## src/rtl/quad_decoder.sv

```systemverilog
// Quadrature decoder: synchronizes and glitch-filters encoder channels A/B, decodes Gray-code
// phase changes into step/dir pulses, counts illegal transitions and measures the step period.
module quad_decoder #(
  parameter int unsigned FILTER_CYCLES = 4,
  parameter int unsigned PERIOD_W      = 24
) (
  input  logic                clk,
  input  logic                reset,
  input  logic                enable,
  input  logic                a_in,
  input  logic                b_in,
  output logic                step,
  output logic                dir,
  output logic                err,
  output logic [15:0]         err_count,
  output logic [PERIOD_W-1:0] period,
  output logic                period_valid
);

  localparam logic [7:0]          FILT_LAST = 8'(FILTER_CYCLES - 1);
  localparam logic [0:0]          ST_INIT   = 1'b0;
  localparam logic [0:0]          ST_RUN    = 1'b1;
  localparam logic [PERIOD_W-1:0] CYC_MAX   = '1;

  logic [1:0]          a_sync_q, b_sync_q;
  logic [1:0]          sync;
  logic [1:0]          filt_q, filt_d;
  logic [7:0]          fcnt_q [2];
  logic [7:0]          fcnt_d [2];
  logic [0:0]          state_q, state_d;
  logic [1:0]          init_cnt_q, init_cnt_d;
  logic [1:0]          prev_q;
  logic                step_q, step_d;
  logic                dir_q, dir_d;
  logic                err_q, err_d;
  logic [15:0]         err_count_q, err_count_d;
  logic [PERIOD_W-1:0] cyc_q, cyc_d;
  logic [PERIOD_W-1:0] period_q, period_d;
  logic                pv_q, pv_d;
  logic                have_prev_q, have_prev_d;

  logic                is_fwd, is_rev, is_bad;
  logic                run_en, do_step, do_err;

  // Bit 1 carries channel A, bit 0 channel B, matching cur = {filtA, filtB}.
  assign sync = {a_sync_q[1], b_sync_q[1]};

  // Per-channel filter; INIT loads the synchronized level directly.
  always_comb begin
    for (int i = 0; i < 2; i++) begin
      filt_d[i] = filt_q[i];
      fcnt_d[i] = '0;
      if (state_q == ST_INIT) begin
        filt_d[i] = sync[i];
      end else if (sync[i] != filt_q[i]) begin
        if (fcnt_q[i] == FILT_LAST) begin
          filt_d[i] = sync[i];
        end else begin
          fcnt_d[i] = fcnt_q[i] + 8'd1;
        end
      end
    end
  end

  always_comb begin
    state_d    = state_q;
    init_cnt_d = init_cnt_q;
    if (state_q == ST_INIT) begin
      init_cnt_d = init_cnt_q + 2'd1;
      if (init_cnt_q == 2'd2) begin
        state_d = ST_RUN;
      end
    end
  end

  always_comb begin
    is_fwd = 1'b0;
    is_rev = 1'b0;
    is_bad = 1'b0;
    case ({prev_q, filt_q})
      4'b0001, 4'b0111, 4'b1110, 4'b1000: is_fwd = 1'b1;
      4'b0010, 4'b1011, 4'b1101, 4'b0100: is_rev = 1'b1;
      4'b0011, 4'b1100, 4'b0110, 4'b1001: is_bad = 1'b1;
      default: ;
    endcase
  end

  assign run_en  = (state_q == ST_RUN) && enable;
  assign do_step = run_en && (is_fwd || is_rev);
  assign do_err  = run_en && is_bad;

  always_comb begin
    step_d      = do_step;
    err_d       = do_err;
    dir_d       = dir_q;
    err_count_d = err_count_q;
    if (do_step) begin
      dir_d = is_fwd;
    end
    if (do_err && (err_count_q != 16'hFFFF)) begin
      err_count_d = err_count_q + 16'd1;
    end
  end

  // Period is only reported between same-direction steps with no err in between.
  always_comb begin
    cyc_d       = cyc_q;
    period_d    = period_q;
    pv_d        = pv_q;
    have_prev_d = have_prev_q;
    if (do_step) begin
      cyc_d       = '0;
      have_prev_d = 1'b1;
      if (have_prev_q && (is_fwd == dir_q)) begin
        period_d = (cyc_q == CYC_MAX) ? CYC_MAX : cyc_q + 1'b1;
        pv_d     = 1'b1;
      end else begin
        period_d = '0;
        pv_d     = 1'b0;
      end
    end else if (do_err) begin
      cyc_d       = '0;
      pv_d        = 1'b0;
      have_prev_d = 1'b0;
    end else if (run_en) begin
      if (cyc_q == CYC_MAX) begin
        period_d = CYC_MAX;
        pv_d     = 1'b0;
      end else begin
        cyc_d = cyc_q + 1'b1;
      end
    end
  end

  always_ff @(posedge clk) begin
    if (reset) begin
      a_sync_q    <= '0;
      b_sync_q    <= '0;
      filt_q      <= '0;
      fcnt_q[0]   <= '0;
      fcnt_q[1]   <= '0;
      state_q     <= ST_INIT;
      init_cnt_q  <= '0;
      prev_q      <= '0;
      step_q      <= 1'b0;
      dir_q       <= 1'b0;
      err_q       <= 1'b0;
      err_count_q <= '0;
      cyc_q       <= '0;
      period_q    <= '0;
      pv_q        <= 1'b0;
      have_prev_q <= 1'b0;
    end else begin
      a_sync_q    <= {a_sync_q[0], a_in};
      b_sync_q    <= {b_sync_q[0], b_in};
      filt_q      <= filt_d;
      fcnt_q[0]   <= fcnt_d[0];
      fcnt_q[1]   <= fcnt_d[1];
      state_q     <= state_d;
      init_cnt_q  <= init_cnt_d;
      // prev tracks even while disabled so re-enabling never yields a stale step.
      prev_q      <= filt_q;
      step_q      <= step_d;
      dir_q       <= dir_d;
      err_q       <= err_d;
      err_count_q <= err_count_d;
      cyc_q       <= cyc_d;
      period_q    <= period_d;
      pv_q        <= pv_d;
      have_prev_q <= have_prev_d;
    end
  end

  assign step         = step_q;
  assign dir          = dir_q;
  assign err          = err_q;
  assign err_count    = err_count_q;
  assign period       = period_q;
  assign period_valid = pv_q;

endmodule
```

## config.mk

```make
export PLATFORM = ihp-sg13g2
export DESIGN_NAME = quad_decoder
export DESIGN_NICKNAME = d
export VERILOG_FILES = /design/src/rtl/quad_decoder.sv
export SDC_FILE = /design/constraint.sdc
export NUM_CORES = 1
export LEC_CHECK = 0
export BUFFER_PORTS_ARGS = -buffer_cell sg13g2_buf_4
export CORE_MARGIN = 35
export CORE_UTILIZATION = 40
export CTS_CLUSTER_SIZE = 5
export DETAILED_ROUTE_END_ITERATION = 10
export PLACE_DENSITY = 0.59
export SLEW_MARGIN = 30
export SYNTH_ARGS = -nofsm -noshare
export SYNTH_HDL_FRONTEND = slang
export SYNTH_SLANG_ARGS = --single-unit
export TNS_END_PERCENT = 10
```

## constraint.sdc

```tcl
create_clock -name clk -period 1.6 [get_ports clk]
set_input_delay 0 -clock clk [delete_from_list [all_inputs] [get_ports clk]]
set_output_delay 0 -clock clk [all_outputs]
set_load 0.02 [all_outputs]
```

**Yosys cells after proc, flatten, opt, wreduce, memory -nomap -nowiden**

Memory sizes are Yosys's and may differ from the RTL's.
Index checks and enable logic that the tools add are counted.

- Add/subtract/negate cells: 5
- Equality and inequality tests: 25
- Muxes and demuxes: 35
- Bitwise operators: 3
- Reductions and logical operators: 20

Operators with widths:

| kind | count |
|---|---|
| two-way mux 24 bit | 6 |
| two-way mux 8 bit | 8 |
| adder 24 x 1 -> 24 bit, second input constant | 1 |
| == test 24 bit, second input constant | 1 |
| == test 4 bit, second input constant | 6 |
| two-way mux 1 bit | 21 |
| adder 16 x 1 -> 16 bit, second input constant | 1 |
| adder 8 x 1 -> 8 bit, second input constant | 2 |
| == test 8 x 2 -> 1 bit, second input constant | 2 |
| != test 16 bit, second input constant | 1 |
| == test 4 x 3 -> 1 bit, second input constant | 3 |
| OR reduction 4 bit | 3 |
| == test 4 x 2 -> 1 bit, second input constant | 2 |
| != test 2 x 1 -> 1 bit, second input constant | 4 |
| AND reduction 2 bit | 4 |
| nonzero test 2 bit | 3 |
| nonzero test 3 bit | 2 |
| logical AND 1 bit | 5 |
| == test 4 x 1 -> 1 bit, second input constant | 1 |
| AND reduction 3 bit | 1 |
| OR reduction 3 bit | 1 |
| adder 2 x 1 -> 2 bit, second input constant | 1 |
| == test 2 bit, second input constant | 1 |
| != test 1 bit | 2 |
| 5 further kinds | 6 |

- Bits in registers: 80
- RAM bits: 16
- Output and inout port bits: 44
- Word-level logic and storage cells: 104
- Memories kept: 1

Memory list:

| memory | words | width | rd ports | clocked after memory_dff | write ports | line | RTL |
|---|---|---|---|---|---|---|---|
| fcnt_q | 2 | 8 | 2 | 0 | 2 | 28 | `logic [7:0] fcnt_q [2];` |

**Depth between registers and ports, before layout**

Gate-level depths: netlist (run 1).

- Word-level depth: 7
- Gate-level depth with buffers: 10
- Mapped depth without buffers: 5

**Worst setup path before layout (run 1)**

Ideal clock, no wire load.

- Path type: reg2reg
- From: register cyc_q[3]
- To: register period_q[16], in the netlist period[16]
- Library setup time: 0.138 ns
- Data arrival time: 1.131 ns
- Data required time: 1.462 ns
- Setup slack: 0.331 ns
- Stages on the path, launching flop included: 11
- Path buffers: 5
- Cells stage by stage: dfrbpq_1 > buf_8 > and4_1 > buf_4 > nand4_1 > buf_2 > nor3_2 > a22oi_1 > buf_4 > buf_8 > a221oi_1

- Longest elaborated chain between the ends: 4
- Elaborated cells between the ends (all ways): 7
- Those cells by class: add/sub (1); eq/ne (1); mux (3); reduce/logical (2)

Ends and longest elaborated chain:

| item | line | RTL |
|---|---|---|
| start, declared | 37 | `logic [PERIOD_W-1:0] cyc_q, cyc_d;` |
| start signal, assigned | 167 | `cyc_q <= cyc_d;` |
| adder 24 x 1 -> 24 bit / == test 24 bit (equally long branches) | 115, 126 |  |
| two-way mux 24 bit | 115 | `period_d = (cyc_q == CYC_MAX) ? CYC_MAX : cyc_q + 1'b1;` |
| two-way mux 24 bit | 114 | `if (have_prev_q && (is_fwd == dir_q)) begin` |
| two-way mux 24 bit | 111 | `if (do_step) begin` |
| end signal, assigned | 168 | `period_q <= period_d;` |
| end, declared | 38 | `logic [PERIOD_W-1:0] period_q, period_d;` |

Parallel ways exist; a longest one is shown, timed or not.
A chain may end at the register's enable or synchronous reset.

**Worst setup path after layout (run 1)**

- From: register cyc_q[6]
- To: register period_q[11], in the netlist period[11]

Same word-level chain as after synthesis.

==> impl_metrics.env, run 1 <==
export IMPL_wl_metal2_um=8930
export IMPL_cp_end_kind="register"
export IMPL_ys_warn_count=1
export IMPL_numPortBuffers=48
export IMPL_clk_pin_slew_ns=0.03
export IMPL_ios=49
export IMPL_wl_per_cell_um=22.4
export IMPL_hold_class="primary input to register"
export IMPL_timing_setup_tns_ns=0
export IMPL_cts_tree="done"
export IMPL_core_um2=22400
export IMPL_insertion_delay_ns=0.30
export IMPL_power_leakage_nw=752
export IMPL_synthesis_area_um2=9310
export IMPL_final_util=0.508
export IMPL_nWellTaps=0
export IMPL_worstSetupPathType="register to register"
export IMPL_slew_violations=0
export IMPL_cap_violations=0
export IMPL_drtIter0Drc=181
export IMPL_synth_seq_area_share=0.505
export IMPL_irDropWorstVdd_mv=10.7
export IMPL_synth_most_common_cell="dfrbpq_1"
export IMPL_firstDrtPassIters=4
export IMPL_worst_pin_slew_ns=0.419
export IMPL_cts_max_level=4
export IMPL_period_minus_slack_ns=1.46
export IMPL_drive_gt1_frac=0.111
export IMPL_synth_area_leaders="dfrbpq_1, xnor2_1, nor2_1"
export IMPL_die_x_um=223
export IMPL_antenna_found_initial=0
export IMPL_worstPathArrival_ns=1.62
export IMPL_status="finished with violations"
export IMPL_ys_flop_type="dfrbpq_1"
export IMPL_first_global_vias=4065
export IMPL_antenna_cells=0
export IMPL_hold_violations=0
export IMPL_ys_types=35
export IMPL_startpoint_type="register"
export IMPL_crit_fanout=8
export IMPL_p_per_area_nw_per_um2=502
export IMPL_metal4_length_um=116
export IMPL_grt_first_pass_wirelength_um=25300
export IMPL_synth_cells=549
export IMPL_finalWirelength_um=16100
export IMPL_place_ws_ns=0.0627
export IMPL_synth_largest_area_cell="dfrbpq_1"
export IMPL_drv_fanout=1
export IMPL_rows=39
export IMPL_syn_area_per_cell_um2=17.0
export IMPL_slew_headroom=0.833
export IMPL_grt_total_usage=0.0446
export IMPL_ant_nets=0
export IMPL_ys_ff_latch=96
export IMPL_finClkSkew_ns=0.00870
export IMPL_nets=728
export IMPL_cts_root_buf="buf_8"
export IMPL_hpwl_um=12900
export IMPL_die_area_um2=49500
export IMPL_grt_overflow=0
export IMPL_violations="max-fanout violations"
export IMPL_synth_common_cells="dfrbpq_1, nor2_1, inv_1"
export IMPL_worst_slack_ns=0.138
export IMPL_rsz0062_at_grt="false"
export IMPL_netlist_area_leader_share=0.505
export IMPL_cts_sinks=96
export IMPL_drc_errors=0
export IMPL_dieHeight_um=223
export IMPL_dr_total_vias=3967
export IMPL_finalSetupViolations=0
export IMPL_synthToLayoutAreaGrowth_pct=22.3
export IMPL_fmax_mhz=684
export IMPL_initial_core_util=0.415
export IMPL_route_metal3_wl_um=7090
export IMPL_cp_required_ns=1.75
export IMPL_numCtsBuffers=17
export IMPL_timing_final_crit_share=0.914
export IMPL_clock_path_buffers=2
export IMPL_grt_max_degree=17
export IMPL_viasPerCell=5.50
export IMPL_place_congestion=0.504
-- area by class of cell --
type	count	area, um2
multi-input combinational	370	3890
tie	96	697
clock buffer	17	749
sequential	96	4700
timing repair buffer	103	1140
fill	1266	11000
inverter	39	212
-- report_power, final --
part | total [mW] | internal, mW | switching [mW]
combinational | 0.195 | 0.0687 | 0.126
clock | 2.20 | 1.50 | 0.704
sequential | 3.32 | 3.30 | 0.0204
-- state kept, by name (all words and copies together) (netlist names) --
| signal | count |
|---|---|
| dir | 1 |
| err | 1 |
| step | 1 |
| period | 24 |
| b_sync_q | 2 |
| have_prev_q | 1 |
| cyc_q | 24 |
| prev_q | 2 |
| err_count | 16 |
| fcnt_q | 16 |
| state_q | 1 |
| a_sync_q | 2 |
| filt_q | 2 |
| period_valid | 1 |
| init_cnt_q | 2 |
-- stage by stage --
step	instances	power, mW	hold WS [ns]	cell area (um2)
6_report	721	5.72	0.0197	11400
5_1_grt	721	5.88	0.0141	11400
4_1_cts	719	5.77	0.000120	11400
3_5_place_dp	698	3.54	0.156	10600
3_3_place_gp	698	3.53	0.154	10600
2_1_floorplan	644	3.49	0.0901	10000
-- kinds of logic after synthesis --
logic type                synth area share
buffers and inverters               0.0771
and+or+nand+nor                      0.226
xor gates and xnor gates            0.0795
AOI/OAI and AO/OA                   0.0995
muxes                               0.0117
other                             0.000779
DFF                                  0.505
-- worst paths after layout --
path / from / endpoint / slack, ns / depth (start not counted)
setup / recovery: cyc_q[6]$_SDFFE_PP0P_ / period[11]$_SDFFE_PP0P_ / 0.14 / 7
hold reg to reg: a_sync_q[0]$_SDFF_PP0_ / a_sync_q[1]$_SDFF_PP0_ / 0.26 / 1
setup reg to reg: cyc_q[6]$_SDFFE_PP0P_ / period[11]$_SDFFE_PP0P_ / 0.14 / 7
hold / removal: reset / period_valid$_SDFFE_PP0P_ / 0.02 / 4
-- critical path, stage by stage (launching register included) --
cell and delay [ns]:
dfrbpq_1 0.23, and4_1 0.26, nand4_1 0.16, nor3_2 0.14, a22oi_1 0.09, buf_4 0.11, buf_1 0.14, a221oi_1 0.18
-- per-layer routing --
| metal | GRT usage | vias up | share of wire |
|---|---|---|---|
| Metal5 | 0 | - | 0 |
| Metal4 | 0 | 0 | 0.0072 |
| Metal3 | 0.0742 | 34 | 0.44 |
| Metal2 | 0.108 | 1715 | 0.55 |
| Metal1 | - | 2218 | - |
-- timing repair --
action,in CTS,in global routing
hold buffers,4,0
setup buffers,0,2
hold endpoints to repair,2,0
endpoints found under the setup margin,0,14
resized for setup,0,1
-- cells in the final DEF (no fill, tap or decap), types with 3 or more instances in the layout --
cell | synthesis | routed
or3_1 | 5 | 5
or2_1 | 3 | 3
nand2b_1 | 3 | 3
xor2_1 | 17 | 17
nor3_2 | 3 | 3
and3_1 | 4 | 4
nand3_1 | 29 | 29
a21oi_1 | 36 | 36
nor2_2 | 2 | 3
a221oi_1 | 18 | 18
buf_1 | 15 | 48
nand3b_1 | 5 | 5
nand2_2 | 3 | 3
dfrbpq_1 | 96 | 96
dlygate4sd3_1 | 0 | 4
nor4_1 | 14 | 14
tiehi | 1 | 96
nand2_1 | 36 | 36
and2_1 | 6 | 6
nor2b_1 | 15 | 15
and4_1 | 6 | 6
nor2_1 | 47 | 46
buf_16 | 0 | 16
inv_1 | 39 | 39
buf_4 | 5 | 49
xnor2_1 | 34 | 34
mux2_1 | 6 | 6
nor3_1 | 13 | 13
o21ai_1 | 29 | 29
nand4_1 | 23 | 23
or4_1 | 6 | 6
(Power assumes the default switching activity.)
==> inputs of run 2 (changes only) <==
--- a/config.mk
+++ b/config.mk
@@ -10,6 +10,7 @@
 export CORE_UTILIZATION = 40
 export CTS_CLUSTER_SIZE = 5
 export DETAILED_ROUTE_END_ITERATION = 10
+export GPL_TIMING_DRIVEN = 0
 export PLACE_DENSITY = 0.59
 export SLEW_MARGIN = 30
 export SYNTH_ARGS = -nofsm -noshare
==> impl_metrics.env, run 2 (synthesis gave the netlist of run 1 again) <==
export IMPL_insertion_delay_ns=0.30
export IMPL_dr_total_vias=4247
export IMPL_power_leakage_nw=714
export IMPL_cts_sinks=96
export IMPL_finClkSkew_ns=0.00874
export IMPL_path_delay_family="buffers and inverters"
export IMPL_clock_path_buffers=2
export IMPL_stdcell_area_um2=12100
export IMPL_cp_end_kind="register"
export IMPL_viasPerCell=5.55
export IMPL_clk_pin_slew_ns=0.03
export IMPL_period_minus_slack_ns=1.50
export IMPL_antenna_cells=0
export IMPL_fin_cells=765
export IMPL_initial_core_util=0.415
export IMPL_rsz0062_at_grt="true"
export IMPL_numCtsBuffers=17
export IMPL_ant_nets=0
export IMPL_slowest_stage="dfrbpq_2"
export IMPL_mostFrequentLayoutCell="tiehi"
export IMPL_worst_pin_slew_ns=0.279
export IMPL_finalWirelength_um=17900
export IMPL_fmax_mhz=666
export IMPL_wl_per_cell_um=23.4
export IMPL_slew_headroom=0.889
export IMPL_grt_max_degree=17
export IMPL_drv_fanout=1
export IMPL_core_um2=22400
export IMPL_grt_overflow=0
export IMPL_hpwl_um=13800
export IMPL_nets=772
export IMPL_cts_max_level=4
export IMPL_crit_fanout=8
export IMPL_cp_required_ns=1.77
export IMPL_die_x_um=223
export IMPL_dp_cells=712
export IMPL_worstPathArrival_ns=1.67
export IMPL_drtIter0Drc=218
export IMPL_postPlaceCellArea_um2=10800
export IMPL_timing_setup_tns_ns=0
export IMPL_place_congestion=0.496
export IMPL_cts_tree="done"
export IMPL_holdWs_ns=0.0815
export IMPL_grt_total_usage=0.0495
export IMPL_p_per_area_nw_per_um2=477
export IMPL_hold_class="primary input to register"
export IMPL_layout_common_cells="tiehi, dfrbpq_1, buf_1, buf_4, nor2_1"
export IMPL_status="finished with violations"
export IMPL_nWellTaps=0
export IMPL_crit_chain="buf_8 -> and4_1 -> nand4_1 -> buf_2 -> buf_1 -> o21ai_1 -> buf_4 -> buf_8 -> buf_4 -> o21ai_1 -> a21oi_1"
export IMPL_grt_first_pass_wirelength_um=28100
export IMPL_crit_buf_inv=6
export IMPL_max_stage_delay_ns=0.19
export IMPL_slew_violations=0
export IMPL_firstDrtPassIters=4
export IMPL_first_global_vias=4312
export IMPL_hold_violations=0
export IMPL_die_area_um2=49500
export IMPL_synthToLayoutAreaGrowth_pct=29.9
export IMPL_cap_violations=0
export IMPL_finalSetupViolations=0
export IMPL_cts_root_buf="buf_8"
export IMPL_finalPower_mw=5.77
export IMPL_drive_gt1_frac=0.180
export IMPL_ios=49
export IMPL_drc_errors=0
export IMPL_irDropWorstVdd_mv=9.73
export IMPL_startpoint_type="register"
export IMPL_violations="max-fanout violations"
export IMPL_rows=39
export IMPL_dieHeight_um=223
export IMPL_worstSetupPathType="register to register"
export IMPL_antenna_found_initial=0
export IMPL_timing_final_crit_share=0.939
export IMPL_numPortBuffers=47
==> run 2: where the power goes <==
| group | switching [mW] | internal (mW) |
|---|---|---|
| Clock | 0.695 | 1.50 |
| Sequential | 0.0153 | 3.30 |
| Combinational | 0.151 | 0.104 |
| Total | 0.861 | 4.90 |
==> run 2: final cells by class <==
| class | count | area (um2) |
|---|---|---|
| Clock buffer | 17 | 749 |
| Timing Repair Buffer | 113 | 1340 |
| Sequential cell | 96 | 4730 |
| Multi-Input combinational cell | 370 | 3930 |
| Fill cell | 1262 | 10300 |
| Buffer | 34 | 439 |
| Tie cell | 96 | 697 |
| Inverter | 39 | 212 |
==> run 2: routing by layer <==
layer	wire, um	track usage	up-vias	part of all wire
Metal5	0	0	-	0
Metal4	373	0	0	0.021
Metal3	7430	0.0761	78	0.42
Metal2	10100	0.127	1857	0.56
Metal1	-	-	2312	-
==> run 2: repair_timing <==
action	in CTS	in global routing
hold buffers	3	0
setup endpoints to repair	34	32
setup buffers	22	24
resized for setup	30	27
pin swaps	10	12
cloned	0	0
hold endpoints to repair	4	0
==> run 2: path summary, 6_finish.rpt <==
kind	slack, ns	end	startpoint	depth (start not counted)
worst max register to register	0.1	cyc_q[20]$_SDFFE_PP0P_	cyc_q[1]$_SDFFE_PP0P_	11
worst min-delay path	0.08	cyc_q[8]$_SDFFE_PP0P_	enable	6
worst max-delay path	0.1	cyc_q[20]$_SDFFE_PP0P_	cyc_q[1]$_SDFFE_PP0P_	11
worst min register to register	0.26	b_sync_q[1]$_SDFF_PP0_	b_sync_q[0]$_SDFF_PP0_	1
==> run 2: worst reg2reg max path, delay by kind of cell, from the launching register on <==
kind                   cells  stage delay [ns]
flip-flops                 1             0.19
AO/OA/AOI/OAI              3             0.28
AND/OR/NAND/NOR            2             0.29
buffers and inverters      6             0.61
==> run 2: stage by stage <==
stage	utilization	setup slack (ns)
floorplan	-	0.331
global placement	0.476	0.150
detailed placement	0.483	-0.382
CTS	0.531	0.00654
global route	0.539	-0.0148
finish	0.539	0.0979
